`src/rtl/mbt_view_ctrl.sv`:
```
// mbt_view_ctrl
//   Turns three bouncing push-buttons plus two mode switches into zoom and
//   pan requests for a fractal view window. Each button has a 2-flop
//   synchroniser and a stable-time debouncer. Debounced rising edges latch
//   sticky pending flags. A small FSM (IDLE/APPLY/REQ) services one flag at
//   a time and hands each changed view to the render engine.
//
// Ports
//   clk, resetn        : clock, synchronous active-low reset
//   btn_zoom           : async button, zoom in/out (direction from sw_dir)
//   btn_pan_a/b        : async buttons, pan negative / positive
//   sw_dir             : 1 = zoom in, 0 = zoom out
//   sw_axis            : 0 = pan x, 1 = pan y
//   view_ack           : engine accepted the presented view
//   zoom_level         : current zoom level (0 = widest)
//   x_min, y_max       : signed left / top edge of the view
//   view_valid         : a new view is waiting for view_ack
//   busy               : controller is not idle
module mbt_view_ctrl #(
  parameter int                   ZOOM_LEVELS = 8,
  parameter int                   ZW          = 3,
  parameter int                   COORD_W     = 16,
  parameter logic [COORD_W-1:0]   X_MIN_INIT  = 16'hF000,
  parameter logic [COORD_W-1:0]   Y_MAX_INIT  = 16'h0960,
  parameter logic [COORD_W-1:0]   H_SPAN0     = 16'h1900,
  parameter logic [COORD_W-1:0]   V_SPAN0     = 16'h12C0,
  parameter int                   PAN_DIV     = 3,
  parameter int                   DB_CYCLES   = 1000000
) (
  input  logic               clk,
  input  logic               resetn,
  input  logic               btn_zoom,
  input  logic               btn_pan_a,
  input  logic               btn_pan_b,
  input  logic               sw_dir,
  input  logic               sw_axis,
  input  logic               view_ack,
  output logic [ZW-1:0]      zoom_level,
  output logic [COORD_W-1:0] x_min,
  output logic [COORD_W-1:0] y_max,
  output logic               view_valid,
  output logic               busy
);

  localparam int CW = $clog2(DB_CYCLES + 1);
  localparam logic [CW-1:0] CNT_LAST = CW'(DB_CYCLES - 1);

  typedef enum logic [1:0] {S_IDLE, S_APPLY, S_REQ} state_t;
  // Button bit order: 0 = zoom, 1 = pan_a, 2 = pan_b (also service priority)
  typedef enum logic [1:0] {OP_ZOOM, OP_PAN_A, OP_PAN_B} op_t;

  // ---------------- synchronise + debounce ----------------
  logic [2:0]    w_btn;
  logic [2:0]    r_sync1, r_sync2, r_db, r_db_d;
  logic [CW-1:0] r_cnt [3];
  logic [2:0]    w_rise;

  assign w_btn  = {btn_pan_b, btn_pan_a, btn_zoom};
  assign w_rise = r_db & ~r_db_d;

  // The debounced level flips only after DB_CYCLES consecutive samples
  // that disagree with it; any agreeing sample restarts the count.
  always_ff @(posedge clk) begin
    if (!resetn) begin
      r_sync1 <= '0;
      r_sync2 <= '0;
      r_db    <= '0;
      r_db_d  <= '0;
      for (int unsigned i = 0; i < 3; i++) r_cnt[i] <= '0;
    end else begin
      r_sync1 <= w_btn;
      r_sync2 <= r_sync1;
      r_db_d  <= r_db;
      for (int unsigned i = 0; i < 3; i++) begin
        if (r_sync2[i] != r_db[i]) begin
          if (r_cnt[i] == CNT_LAST) begin
            r_db[i]  <= r_sync2[i];
            r_cnt[i] <= '0;
          end else begin
            r_cnt[i] <= r_cnt[i] + 1'b1;
          end
        end else begin
          r_cnt[i] <= '0;
        end
      end
    end
  end

  // ---------------- FSM ----------------
  state_t             r_state, w_state_nxt;
  op_t                r_op, w_op_sel;
  logic               r_dir, r_axis;
  logic [2:0]         r_pend, w_clr;
  logic               w_load;
  logic               r_view_valid, r_busy;
  logic               w_valid_nxt, w_busy_nxt;
  logic               w_changed;

  always_ff @(posedge clk) begin
    if (!resetn) begin
      r_state      <= S_IDLE;
      r_op         <= OP_ZOOM;
      r_dir        <= 1'b0;
      r_axis       <= 1'b0;
      r_pend       <= '0;
      r_view_valid <= 1'b0;
      r_busy       <= 1'b0;
    end else begin
      r_state      <= w_state_nxt;
      // A new rising edge wins over the clear of the same flag
      r_pend       <= (r_pend & ~w_clr) | w_rise;
      r_view_valid <= w_valid_nxt;
      r_busy       <= w_busy_nxt;
      if (w_load) begin
        r_op   <= w_op_sel;
        r_dir  <= sw_dir;
        r_axis <= sw_axis;
      end
    end
  end

  always_comb begin
    w_state_nxt = r_state;
    w_clr       = '0;
    w_op_sel    = OP_ZOOM;
    w_load      = 1'b0;
    case (r_state)
      S_IDLE: begin
        if (r_pend != '0) begin
          w_state_nxt = S_APPLY;
          w_load      = 1'b1;
          if (r_pend[0]) begin
            w_op_sel = OP_ZOOM;
            w_clr    = 3'b001;
          end else if (r_pend[1]) begin
            w_op_sel = OP_PAN_A;
            w_clr    = 3'b010;
          end else begin
            w_op_sel = OP_PAN_B;
            w_clr    = 3'b100;
          end
        end
      end
      S_APPLY: w_state_nxt = w_changed ? S_REQ : S_IDLE;
      S_REQ:   if (view_ack) w_state_nxt = S_IDLE;
      default: w_state_nxt = S_IDLE;
    endcase
  end

  // Outputs are decoded from the next state so they come straight from flops
  always_comb begin
    w_valid_nxt = (w_state_nxt == S_REQ);
    w_busy_nxt  = (w_state_nxt != S_IDLE);
  end

  // ---------------- view datapath ----------------
  logic [ZW-1:0]      r_zoom, w_z_new;
  logic [COORD_W-1:0] r_x, r_y, w_x_new, w_y_new;
  logic [COORD_W:0]   w_x_ext, w_y_ext, w_x_sum, w_y_sum;
  logic [COORD_W:0]   w_h_base, w_v_base, w_hstep, w_vstep;
  logic [7:0]         w_sh;

  // Two's-complement result one bit wider than the coordinate; clamp when
  // the top two bits disagree.
  function automatic logic [COORD_W-1:0] f_sat(input logic [COORD_W:0] v);
    if (v[COORD_W] == v[COORD_W-1]) return v[COORD_W-1:0];
    else if (v[COORD_W])            return {1'b1, {(COORD_W-1){1'b0}}};
    else                            return {1'b0, {(COORD_W-1){1'b1}}};
  endfunction

  assign w_x_ext  = {r_x[COORD_W-1], r_x};
  assign w_y_ext  = {r_y[COORD_W-1], r_y};
  assign w_h_base = {1'b0, H_SPAN0};
  assign w_v_base = {1'b0, V_SPAN0};
  assign w_hstep  = w_h_base >> w_sh;
  assign w_vstep  = w_v_base >> w_sh;

  always_comb begin
    w_sh = 8'(r_zoom) + 8'(PAN_DIV);
    if (r_op == OP_ZOOM) w_sh = r_dir ? 8'(r_zoom) + 8'd2 : 8'(r_zoom) + 8'd1;
  end

  always_comb begin
    w_x_sum = w_x_ext;
    w_y_sum = w_y_ext;
    w_z_new = r_zoom;
    case (r_op)
      OP_ZOOM: begin
        if (r_dir) begin
          if (r_zoom < ZW'(ZOOM_LEVELS - 1)) begin
            w_x_sum = w_x_ext + w_hstep;
            w_y_sum = w_y_ext - w_vstep;
            w_z_new = r_zoom + 1'b1;
          end
        end else if (r_zoom != '0) begin
          w_x_sum = w_x_ext - w_hstep;
          w_y_sum = w_y_ext + w_vstep;
          w_z_new = r_zoom - 1'b1;
        end
      end
      OP_PAN_A: begin
        if (r_axis) w_y_sum = w_y_ext - w_vstep;
        else        w_x_sum = w_x_ext - w_hstep;
      end
      OP_PAN_B: begin
        if (r_axis) w_y_sum = w_y_ext + w_vstep;
        else        w_x_sum = w_x_ext + w_hstep;
      end
      default: ;
    endcase
  end

  assign w_x_new   = f_sat(w_x_sum);
  assign w_y_new   = f_sat(w_y_sum);
  assign w_changed = (w_x_new != r_x) || (w_y_new != r_y) || (w_z_new != r_zoom);

  always_ff @(posedge clk) begin
    if (!resetn) begin
      r_zoom <= '0;
      r_x    <= X_MIN_INIT;
      r_y    <= Y_MAX_INIT;
    end else if (r_state == S_APPLY) begin
      r_zoom <= w_z_new;
      r_x    <= w_x_new;
      r_y    <= w_y_new;
    end
  end

  assign zoom_level = r_zoom;
  assign x_min      = r_x;
  assign y_max      = r_y;
  assign view_valid = r_view_valid;
  assign busy       = r_busy;

endmodule
```
`config.mk`:
```
export PLATFORM = ihp-sg13g2
export DESIGN_NAME = mbt_view_ctrl
export DESIGN_NICKNAME = d
export VERILOG_FILES = /design/src/rtl/mbt_view_ctrl.sv
export SDC_FILE = /design/constraint.sdc
export NUM_CORES = 1
export LEC_CHECK = 0
export ABC_AREA = 1
export BUFFER_PORTS_ARGS = -buffer_cell sg13g2_buf_1
export CAP_MARGIN = 20
export CORE_MARGIN = 17
export CORE_UTILIZATION = 65
export DETAILED_ROUTE_END_ITERATION = 6
export PLACE_DENSITY = 0.91
export SYNTH_ARGS = -nofsm -noshare
export SYNTH_HDL_FRONTEND = slang
export SYNTH_SLANG_ARGS = --single-unit
```
`constraint.sdc`:
```
create_clock -name clk -period 5.3 [get_ports clk]
set_input_delay 1.06 -clock clk [delete_from_list [all_inputs] [get_ports clk]]
set_output_delay 1.06 -clock clk [all_outputs]
set_load 0.05 [all_outputs]
```
`ihp-sg13g2_excerpts/config.mk`:
```
# From ihp-sg13g2/config.mk (excerpt)
# The design's config.mk overrides what is set with ?=.
export DONT_USE_CELLS += \
sg13g2_lgcp_1 \
sg13g2_sighold \
sg13g2_slgcp_1 \
sg13g2_dfrbp_2
export IO_PLACER_V ?= Metal2
export IO_PLACER_H ?= Metal3
export MIN_ROUTING_LAYER    ?= Metal2
export MAX_ROUTING_LAYER    ?= Metal5
```
`ihp-sg13g2_excerpts/tech.lef`:
```
# From ihp-sg13g2/lef/sg13g2_tech.lef (excerpt)
LAYER Metal1
  TYPE ROUTING ;
  DIRECTION HORIZONTAL ;
  PITCH 0.42 ;
  WIDTH 0.16 ;
END Metal1
LAYER Metal2
  TYPE ROUTING ;
  DIRECTION VERTICAL ;
  PITCH 0.48 ;
  WIDTH 0.20 ;
END Metal2
LAYER Metal3
  TYPE ROUTING ;
  DIRECTION HORIZONTAL ;
  PITCH 0.42 ;
  WIDTH 0.20 ;
END Metal3
LAYER Metal4
  TYPE ROUTING ;
  DIRECTION VERTICAL ;
  PITCH 0.48 ;
  WIDTH 0.20 ;
END Metal4
LAYER Metal5
  TYPE ROUTING ;
  DIRECTION HORIZONTAL ;
  PITCH 0.42 ;
  WIDTH 0.20 ;
END Metal5
# From ihp-sg13g2/lef/sg13g2_stdcell.lef (excerpt)
SITE CoreSite
  CLASS CORE ;
  SIZE 0.48 BY 3.78 ;
END CoreSite
```
`ihp-sg13g2_excerpts/setRC.tcl`:
```
# From ihp-sg13g2/setRC.tcl (excerpt)
# kohm/um and pF/um, for estimates until the routed wires are extracted.
set_layer_rc -layer Metal2 -resistance 2.53519E-03 -capacitance 1.69121E-04
set_layer_rc -layer Metal3 -resistance 1.54329E-03 -capacitance 1.82832E-04
set_layer_rc -layer Metal4 -resistance 6.31424E-04 -capacitance 1.66454E-04
set_layer_rc -layer Metal5 -resistance 6.84051E-04 -capacitance 8.57431E-05
set_wire_rc -signal -resistance 2.07259E-03 -capacitance 1.73072E-04
set_wire_rc -clock -resistance 2.48603E-03 -capacitance 1.44812E-04
```
`ihp-sg13g2_excerpts/cells.lib`:
```
/* An excerpt, not the whole library; the values are those that the flow read. It holds, for a
   selection of cell families, the type with the most instances after synthesis of the first run.
   Some cells of the worst setup path after synthesis of the first run are included. Some of that
   path's arcs have their delay table, with only the index points near the path's slews and loads.
   Of an arc's conditions, only those that set its delay on the path are kept. The other tables are
   samples, cut to their first index points. Everything else is left out. */
/* ihp-sg13g2/lib/sg13g2_stdcell_typ_1p20V_25C.lib */
library (sg13g2_stdcell_typ_1p20V_25C) {
  delay_model : table_lookup;
  capacitive_load_unit (1,pf);
  leakage_power_unit : "1pW";
  time_unit : "1ns";
  voltage_unit : "1V";
  nom_temperature : 25;
  nom_voltage : 1.2;
  operating_conditions (sg13g2_stdcell_typ_1p20V_25C) {
    process : 1;
    temperature : 25;
    voltage : 1.2;
  }
  lu_table_template (TIMING_DELAY_7x7ds1) {
    variable_1 : input_net_transition;
    variable_2 : total_output_net_capacitance;
  }
  power_lut_template (passive_POWER_7x1ds1) {
    variable_1 : input_transition_time;
  }
  cell (sg13g2_a21oi_2) {
    area : 14.5152;
    pin (Y) {
      direction : "output";
      function : "!((A1*A2)+B1)";
      timing () {
        related_pin : "A2";
        timing_sense : negative_unate;
        timing_type : combinational;
        cell_fall (TIMING_DELAY_7x7ds1) {
          index_1 ("0.0186, 0.0966");
          index_2 ("0.001, 0.0468, 0.078");
          values ( \
            "0.0407251, 0.137925, 0.202065", \
            "0.0687005, 0.175312, 0.239961" \
          );
        }
      }
    }
    pin (A1) {
      direction : "input";
      capacitance : 0.00581304;
    }
    pin (A2) {
      direction : "input";
      capacitance : 0.00608028;
    }
    pin (B1) {
      direction : "input";
      capacitance : 0.00564011;
    }
  }
  cell (sg13g2_buf_4) {
    area : 14.5152;
    pin (X) {
      direction : "output";
      function : "A";
      timing () {
        related_pin : "A";
        timing_sense : positive_unate;
        timing_type : combinational;
        cell_fall (TIMING_DELAY_7x7ds1) {
          index_1 ("0.0186, 0.0966, 0.174");
          index_2 ("0.001, 0.0936");
          values ( \
            "0.0624446, 0.126646", \
            "0.0998451, 0.165055", \
            "0.124525, 0.191821" \
          );
        }
      }
    }
    pin (A) {
      direction : "input";
      capacitance : 0.00370215;
    }
  }
  cell (sg13g2_dfrbpq_1) {
    area : 48.9888;
    cell_leakage_power : 510.516;
    pin (Q) {
      direction : "output";
      function : "IQ";
      timing () {
        related_pin : "CLK";
        timing_sense : non_unate;
        timing_type : rising_edge;
        cell_rise (TIMING_DELAY_7x7ds1) {
          index_1 ("0.0186, 0.0966");
          index_2 ("0.039, 0.0648");
          values ( \
            "0.264872, 0.336742", \
            "0.303134, 0.374646" \
          );
        }
      }
    }
    pin (CLK) {
      direction : "input";
      capacitance : 0.00276968;
      internal_power () {
        rise_power (passive_POWER_7x1ds1) {
          index_1 ("0.0186, 0.0966, 0.174");
          values ( \
            "0.0110468, 0.0106605, 0.0106869" \
          );
        }
      }
    }
    pin (D) {
      direction : "input";
      capacitance : 0.00141962;
    }
    pin (RESET_B) {
      direction : "input";
      capacitance : 0.00508666;
    }
    ff (IQ,IQN) {
      clear : "RESET_B'";
      clocked_on : "CLK";
      next_state : "D";
    }
  }
  cell (sg13g2_inv_1) {
    area : 5.4432;
    cell_leakage_power : 63.0032;
    pin (Y) {
      direction : "output";
      function : "!(A)";
    }
    pin (A) {
      direction : "input";
      capacitance : 0.00286745;
    }
  }
  cell (sg13g2_inv_2) {
    area : 7.2576;
    pin (Y) {
      direction : "output";
      function : "!(A)";
      timing () {
        related_pin : "A";
        timing_sense : negative_unate;
        timing_type : combinational;
        cell_rise (TIMING_DELAY_7x7ds1) {
          index_1 ("0.0186, 0.0966, 0.174");
          index_2 ("0.001, 0.0468");
          values ( \
            "0.0178818, 0.0843021", \
            "0.0336635, 0.126716", \
            "0.0413265, 0.160105" \
          );
        }
      }
    }
    pin (A) {
      direction : "input";
      capacitance : 0.00567488;
    }
  }
  cell (sg13g2_nand2_1) {
    area : 7.2576;
    cell_leakage_power : 81.2456;
    pin (Y) {
      direction : "output";
      function : "!(A*B)";
    }
    pin (A) {
      direction : "input";
      capacitance : 0.00288593;
    }
    pin (B) {
      direction : "input";
      capacitance : 0.00297812;
    }
  }
  cell (sg13g2_nand2_2) {
    area : 10.8864;
    pin (Y) {
      direction : "output";
      function : "!(A*B)";
      timing () {
        related_pin : "A";
        timing_sense : negative_unate;
        timing_type : combinational;
        cell_fall (TIMING_DELAY_7x7ds1) {
          index_1 ("0.0186, 0.0966");
          index_2 ("0.001, 0.0468");
          values ( \
            "0.027759, 0.128487", \
            "0.0486642, 0.169885" \
          );
        }
      }
    }
    pin (A) {
      direction : "input";
      capacitance : 0.00559162;
    }
    pin (B) {
      direction : "input";
      capacitance : 0.00571313;
    }
  }
  cell (sg13g2_nor2_1) {
    area : 7.2576;
    cell_leakage_power : 82.9235;
    pin (Y) {
      direction : "output";
      function : "!(A+B)";
    }
    pin (A) {
      direction : "input";
      capacitance : 0.00304068;
    }
    pin (B) {
      direction : "input";
      capacitance : 0.00291906;
    }
  }
  cell (sg13g2_nor2_2) {
    area : 10.8864;
    pin (Y) {
      direction : "output";
      function : "!(A+B)";
      timing () {
        related_pin : "A";
        timing_sense : negative_unate;
        timing_type : combinational;
        cell_rise (TIMING_DELAY_7x7ds1) {
          index_1 ("0.0186, 0.0966, 0.174");
          index_2 ("0.001, 0.0234");
          values ( \
            "0.0393946, 0.106203", \
            "0.0627281, 0.136898", \
            "0.0745904, 0.16073" \
          );
        }
      }
    }
    pin (A) {
      direction : "input";
      capacitance : 0.00580332;
    }
    pin (B) {
      direction : "input";
      capacitance : 0.00560432;
    }
  }
  cell (sg13g2_xnor2_1) {
    area : 14.5152;
    pin (Y) {
      direction : "output";
      function : "!(A^B)";
      timing () {
        related_pin : "B";
        timing_sense : positive_unate;
        timing_type : combinational;
        when : "A";
        cell_rise (TIMING_DELAY_7x7ds1) {
          index_1 ("0.0186, 0.0966");
          index_2 ("0.001, 0.0234, 0.039");
          values ( \
            "0.0680719, 0.134896, 0.177704", \
            "0.100331, 0.168662, 0.211868" \
          );
        }
      }
    }
    pin (A) {
      direction : "input";
      capacitance : 0.00562179;
    }
    pin (B) {
      direction : "input";
      capacitance : 0.00508831;
    }
  }
}
```
# The excerpt's cells in the synthesized netlist of the first run
[synth_cells_by_type]
columns = ["lib_cell", "count", "total_area_um2"]
rows = [
  ["nand2_1", 239, 1734.6],
  ["inv_1", 180, 979.8],
  ["nor2_1", 165, 1197.5],
  ["dfrbpq_1", 117, 5731.7],
  ["nand2_2", 75, 816.5],
  ["xnor2_1", 19, 275.8],
  ["nor2_2", 16, 174.2],
  ["inv_2", 10, 72.6],
  ["buf_4", 5, 72.6],
  ["a21oi_2", 1, 14.5],
  ["other types (21)", 458, 4450.2],
  ["total", 1285, 15519.8],
]

# Worst setup path after synthesis of the first run, arc by arc
# OpenSTA, ideal clock, no wires.
[synth_launch]
path_type = "register to register"
launch_clk_at_ns = 0.0000
[synth_arcs]
columns = ["lib_cell", "arc", "edge_in_out", "input_transition_ns", "fanout", "load_cap_pF", "cell_delay_ns"]
rows = [
  ["dfrbpq_1", "CLK -> Q", "rise -> rise", 0.0000, 2, 0.0587, 0.3107],
  ["buf_8", "A -> X", "rise -> rise", 0.2446, 6, 0.0243, 0.1442],
  ["nand2_1", "B -> Y", "rise -> fall", 0.0361, 2, 0.0062, 0.0629],
  ["nor2_1", "A -> Y", "fall -> rise", 0.0847, 1, 0.0030, 0.0742],
  ["nor2_1", "B -> Y", "rise -> fall", 0.0504, 2, 0.0057, 0.0435],
  ["nand2_1", "B -> Y", "fall -> rise", 0.0391, 1, 0.0057, 0.0476],
  ["nand2_2", "A -> Y", "rise -> fall", 0.0402, 5, 0.0226, 0.0837],
  ["inv_2", "A -> Y", "fall -> rise", 0.0803, 8, 0.0271, 0.0802],
  ["nand3_1", "A -> Y", "rise -> fall", 0.0706, 1, 0.0036, 0.0773],
  ["buf_4", "A -> X", "fall -> fall", 0.0628, 6, 0.0199, 0.0968],
  ["nor2_2", "B -> Y", "fall -> rise", 0.0315, 3, 0.0128, 0.0716],
  ["a21oi_2", "A2 -> Y", "rise -> fall", 0.0753, 3, 0.0117, 0.0854],
  ["[... 20 more ...]", "n/a", "n/a", "n/a", "n/a", "n/a", "n/a"],
  ["nand2_2", "A -> Y", "fall -> rise", 0.0234, 2, 0.0081, 0.0321],
  ["xnor2_1", "B -> Y", "rise -> rise", 0.0426, 1, 0.0031, 0.0844],
  ["nand3_1", "B -> Y", "rise -> fall", 0.0609, 1, 0.0058, 0.0977],
  ["nor2_2", "A -> Y", "fall -> rise", 0.0766, 1, 0.0057, 0.0719],
  ["nand2_2", "A -> Y", "rise -> fall", 0.0469, 1, 0.0055, 0.0459],
  ["nor2_2", "B -> Y", "fall -> rise", 0.0341, 1, 0.0027, 0.0406],
  ["nor2b_2", "B_N -> Y", "rise -> rise", 0.0327, 1, 0.0060, 0.1001],
  ["nand2_2", "B -> Y", "rise -> fall", 0.0475, 1, 0.0055, 0.0526],
  ["nand2_2", "A -> Y", "fall -> rise", 0.0342, 1, 0.0057, 0.0314],
  ["nand2_2", "A -> Y", "rise -> fall", 0.0288, 1, 0.0055, 0.0407],
  ["nand2_2", "A -> Y", "fall -> rise", 0.0348, 2, 0.0086, 0.0361],
  ["nand2_2", "A -> Y", "rise -> fall", 0.0322, 1, 0.0014, 0.0324],
]
[synth_capture]
t_arrival_ns = 3.1162
required_ns = 5.1822
path_slack_ns = 2.0659

==> results of run 1 <==
registers in the layout, indices dropped and copies added, names as in the netlist:
name        count
r_sync2         3
r_dir           1
r_sync1         3
zoom_level      3
r_cnt          60
r_pend          3
r_state         2
busy            1
r_op            2
r_axis          1
y_max          16
r_db            3
r_db_d          3
x_min          16
how the worst max path moves through the flow:
stage                        startpoint   end  slack (ns)  cells after the start
after floorplan           zoom_level[1]  busy        2.07                     43
after global placement          r_op[0]  busy        1.50                     46
after detailed placement        r_op[0]  busy        1.35                     46
after CTS                       r_op[0]  busy        1.31                     46
after global routing            r_op[0]  busy        0.84                     46
final                           r_op[0]  busy        1.24                     46
cell families (layout without fill, tap and decap cells):
| logic type | after synthesis | count (layout) |
|---|---|---|
| xor gates and xnor gates | 19 | 19 |
| DFF | 117 | 117 |
| buffers and inverters | 236 | 331 |
| other | 1 | 117 |
| AOI/OAI and AO/OA | 180 | 180 |
| and+or+nand+nor | 732 | 732 |
power breakdown:
part | internal [mW] | switching, mW
clock | 0.899 | 0.360
sequential | 1.19 | 0.000905
combinational | 0.00332 | 0.0192
total | 2.09 | 0.380
Yosys cell counts:
cell / count / area share (%)
nand2_1: 239 / 11
inv_1: 180 / 6.3
nor2_1: 165 / 7.7
dfrbpq_1: 117 / 37
nand3_1: 109 / 6.4
a21oi_1: 86 / 5.0
nand2_2: 75 / 5.3
o21ai_1: 73 / 4.3
nor3_1: 57 / 3.3
buf_1: 24 / 1.1
xnor2_1: 19 / 1.8
nand4_1: 16 / 1.1
nor2_2: 16 / 1.1
a22oi_1: 14 / 0.98
nand2b_1: 14 / 0.82
nand3b_1: 12 / 0.98
nor2b_1: 12 / 0.70
inv_2: 10 / 0.47
buf_2: 7 / 0.41
buf_8: 7 / 1.1
and2_1: 5 / 0.29
buf_4: 5 / 0.47
nor4_1: 5 / 0.35
nor2b_2: 4 / 0.33
a21o_1: 3 / 0.25
a221oi_1: 3 / 0.28
nand2b_2: 3 / 0.28
buf_16: 2 / 0.58
a21oi_2: 1 / 0.094
inv_4: 1 / 0.070
tiehi: 1 / 0.047
stage by stage:
stage                     utilization (%)  instance area, um^2  worst slack, ns
after CTS                            77.0                17900             1.31
after floorplan                         -                16400             2.07
after global placement               70.3                16400             1.50
after global routing                 77.0                17900            0.844
final                                77.0                17900             1.24
after detailed placement             70.3                16400             1.35
tightest hold or removal path, delay by kind of cell (launching register included):
kind	cells	cell delay [ns]
buf+inv	1	0.03
simple gates	1	0.03
flops	1	0.16
metal layers:
metal,routed length [um],vias up
Metal1,-,4505
Metal2,15600,3804
Metal3,11700,412
Metal4,2390,4
Metal5,13,-
cell type report:
cell class	instances	share of cell area, %
Clock inverter	11	0.334
Clock buffer	49	8.38
Timing Repair Buffer	80	3.24
Inverter	191	5.93
Multi-Input combinational cell	931	45.4
Tie cell	117	4.73
Sequential cell	117	31.9
==> results.ini, run 1 <==
[outcome]
status = finished, violations left
violations = fanout limit

[place]
io_buffers = 44
dp_hpwl_mm = 21.9
dp.cells = 1436
place_congestion = 0.494

[floorplan]
die_w_um = 189
io_pins = 45
tap-cell-count = 0
die_y_um = 189
core_mm2 = 0.0233
fp-row-count = 40
start_util_pct = 66.6
dieArea_mm2 = 0.0355

[route]
remaining_drc_errors = 0
via_count = 8725
via_per_inst = 5.83
finalWirelength_mm = 29.7
wl_per_cell_um = 19.8
ant_nets = 0
first_iter_violations = 694
firstDrtPassIters = 4

[setup_path]
crit_fanout = 8
cp_slowest_stage_delay_ns = 0.25
required_ns = 5.54
crit_buf_inv = 5
path_delay_family = simple AND/OR/NAND/NOR gates
start_kind = flop
path_class = flop to flop
regToRegStartpoint = r_op[0]
critPathArrivalTime_ns = 4.31
worst_setup_path_end_kind = flop
cp_slowest_cell = nand3_1
cp_common_cell = nand2_2
reg2regPathDepth = 46
rr_endpoint = busy
ff2ff_setup_slack_ns = 1.24

[synthesis]
synth-seq-cells = 117
syn-instance-count = 1285
syn_area_mm2 = 0.0155
synth_comb_area_leader = simple AND/OR/NAND/NOR gates
synth.distinct_cells = 31
synthXorXnorAreaFrac_pct = 1.78
yosysWarnings = 1
synth_area_per_cell_um2 = 12.1
synthMuxAreaShare_pct = 0
post_synth_and_or_nand_nor_area_fraction_pct = 39.9
synth-seq-area-share_pct = 36.9
synth_compound_area_share_pct = 10.9

[global_route]
grt_pass1_wl_mm = 49.1
metal4_usage_pct = 0.576
metal2_usage_pct = 30.7
grt_usage_pct = 11.4
grt_max_degree = 17
antenna_found_initial = 0
busiest_layer = Metal2
use_metal3_pct = 16.0
grt_pass1_vias = 8214
grt-ovfl-total = 0

[sta]
fin_crit_sh_pct = 76.7
setup_violations = 0
post-route-min-period_ns = 4.06
holdWs_ns = 0.251
hold_viol_final = 0
rsz0062_at_grt = no
timing.slew.headroom_pct = 84.6
finalMaxSlewViolations = 0
fin_tns_setup_ns = 0
clock_skew_ns = 0.0103
drv_fanout = 1
worstMarginPinSlew_ns = 0.385
clock.fmax_ghz = 0.246

[layout]
ff_latch_area_mm2 = 0.00573
multi_input_area_mm2 = 0.00815
layout_commonest_cell = nand2_1
fill_cells = 1025
areaGrowthSynthToFinish_pct = 15.6
nets = 1495
diodes = 0
layout-drive-gt1-share_pct = 10.6
final_cells = 1496
layout_common_cells = 239 x nand2_1, 191 x inv_1, 165 x nor2_1

[run]
drv_cap = 0

[pwr]
p_per_area_mw_per_mm2 = 138
total_power_mw = 2.47
peakVddDrop_uv = 3990
leakagePower_nw = 446

[min_path]
hp-start = r_sync1[1]
hold_end = r_sync2[1]
min_path_type = flop to flop
whs_path_depth = 2

[clock_tree]
clock_latency_ns = 0.37
clock_path_buffers = 3
cts.reportedPaths.clkPinSlew_ns = 0.02
cts_htree_levels = 5
ctsHoldBuffers = 0
clock-root-buffer = buf_8
cts_tree = built
cts_num_sinks = 117
post-cts-setup-buffers = 0
cts_made_buffers = 49
cts_resized = 0

Note: power is estimated with default switching activity, not from simulation.
==> run 2, diff against run 1 <==
--- a/config.mk
+++ b/config.mk
@@ -9,9 +9,9 @@
 export BUFFER_PORTS_ARGS = -buffer_cell sg13g2_buf_1
 export CAP_MARGIN = 20
 export CORE_MARGIN = 17
-export CORE_UTILIZATION = 65
+export CORE_UTILIZATION = 63
 export DETAILED_ROUTE_END_ITERATION = 6
-export PLACE_DENSITY = 0.91
+export PLACE_DENSITY = 0.88
 export SYNTH_ARGS = -nofsm -noshare
 export SYNTH_HDL_FRONTEND = slang
 export SYNTH_SLANG_ARGS = --single-unit
==> constraint.sdc (replaced) <==
create_clock -name clk -period 4.1 [get_ports clk]
set_input_delay 0.82 -clock clk [delete_from_list [all_inputs] [get_ports clk]]
set_output_delay 0.82 -clock clk [all_outputs]
set_load 0.05 [all_outputs]
==> results.ini, run 2 (synthesis results as in run 1) <==
[floorplan]
fp-row-count = 41
die_y_um = 191
core_mm2 = 0.0243
die_w_um = 191
io_pins = 45
tap-cell-count = 0
dieArea_mm2 = 0.0365
start_util_pct = 64.0

[place]
io_buffers = 44
dp.cells = 1436
dp_hpwl_mm = 21.9
place_congestion = 0.489
place_area_mm2 = 0.0164

[layout]
regMostFlops = r_cnt
areaGrowthSynthToFinish_pct = 16.3
layout_common_cells = 239 x nand2_1, 191 x inv_1, 165 x nor2_1
final_area_mm2 = 0.0180
largest_register_ffs = 60
nets = 1507
layout_commonest_cell = nand2_1
layout-drive-gt1-share_pct = 10.9
final_cells = 1508
diodes = 0

[route]
ant_nets = 0
via_per_inst = 5.81
via_count = 8760
wl_per_cell_um = 19.9
firstDrtPassIters = 5
finalWirelength_mm = 30.0
remaining_drc_errors = 0
first_iter_violations = 706

[sta]
worstMarginPinSlew_ns = 0.397
timing.slew.headroom_pct = 84.2
clock_skew_ns = 0.0178
finalMaxSlewViolations = 0
fin_crit_sh_pct = 91.2
holdWs_ns = 0.251
post-route-min-period_ns = 3.74
drv_fanout = 1
setup_violations = 0
clock.fmax_ghz = 0.268
hold_viol_final = 0

[clock_tree]
cts_tree = built
clock_path_buffers = 3
cts_htree_levels = 5
cts_num_sinks = 117
clock_latency_ns = 0.37
clock-root-buffer = buf_8
ctsHoldBuffers = 0
cts.reportedPaths.clkPinSlew_ns = 0.02
cts_made_buffers = 49

[setup_path]
path_class = flop to flop
cp_slowest_stage_delay_ns = 0.21
required_ns = 4.34
cp_slowest_cell = dfrbpq_1
cp_common_cell = nand2_2
worst_setup_path_end_kind = flop
regToRegStartpoint = zoom_level[0]
path_delay_family = simple AND/OR/NAND/NOR gates
critPathArrivalTime_ns = 3.98
start_kind = flop
crit_buf_inv = 5
crit_fanout = 8
cp-startpoint = zoom_level[0]

[pwr]
leakagePower_nw = 494
p_per_area_mw_per_mm2 = 177
peakVddDrop_uv = 15000

[outcome]
status = finished, violations left
violations = fanout limit

[global_route]
grt-ovfl-total = 0
grt_pass1_wl_mm = 48.9
grt_usage_pct = 11.2
grt_pass1_vias = 8220
antenna_found_initial = 0
grt_max_degree = 17

[run]
drv_cap = 0

[min_path]
min_path_type = flop to flop
hp-start = r_sync1[0]

run 2: changes by cell type in the layout (fill, tap and decap cells not counted), sizes merged:
cell and delta:
buf +12
run 2: worst reg2reg max path, delay by kind of cell (launching register included):
family                 cells  stage delay, ns
AO/OA/AOI/OAI              1            0.17
buffers and inverters      5            0.67
flip-flops                 1            0.21
AND/OR/NAND/NOR           36            2.58
run 2: final cells by class:
class,instances,area [um^2]
tie,117,849
timing repair buffer,92,680
inverter,191,1060
sequential,117,5730
fill,1138,6210
multi-input combinational,931,8160
clock buffer,49,1500
clock inverter,11,59.9
run 2: timing repair:
item,CTS,global route
gates resized for setup,0,4
setup buffers,0,12
setup endpoints to repair,0,2
run 2: path summary, 6_finish.rpt:
kind	to	slack, ns	cells past startpoint
worst min register to register	r_sync2[0]	0.25	2
worst max register to register	busy	0.36	42
worst min-delay path	r_sync2[0]	0.25	2
worst max-delay path	busy	0.36	42
run 2: metrics by stage:
| stage | utilization, % | TNS (ns) | total power [mW] | setup WS (ns) |
|---|---|---|---|---|
| finish | 74.4 | 0 | 3.19 | 0.362 |
| global placement | 67.5 | 0 | 1.58 | 0.425 |
| global route | 74.4 | -0.0242 | 3.27 | -0.0153 |
| CTS | 74.0 | 0 | 3.20 | 0.192 |
| floorplan | - | 0 | 1.57 | 0.866 |
| detailed placement | 67.5 | 0 | 1.58 | 0.219 |
run 2: report_power, final:
part	internal, mW	total [mW]	switching [mW]
registers	1.54	1.54	0.00112
logic	0.00416	0.0292	0.0249
clock network	1.16	1.62	0.459
run 2: metal layers:
metal   up-vias  track usage [%]  wire length (um)
Metal1     4522                -                 -
Metal2     3834             30.0             16000
Metal3      400             15.6             11600
Metal4        4            0.733              2380
Metal5        -                0                39
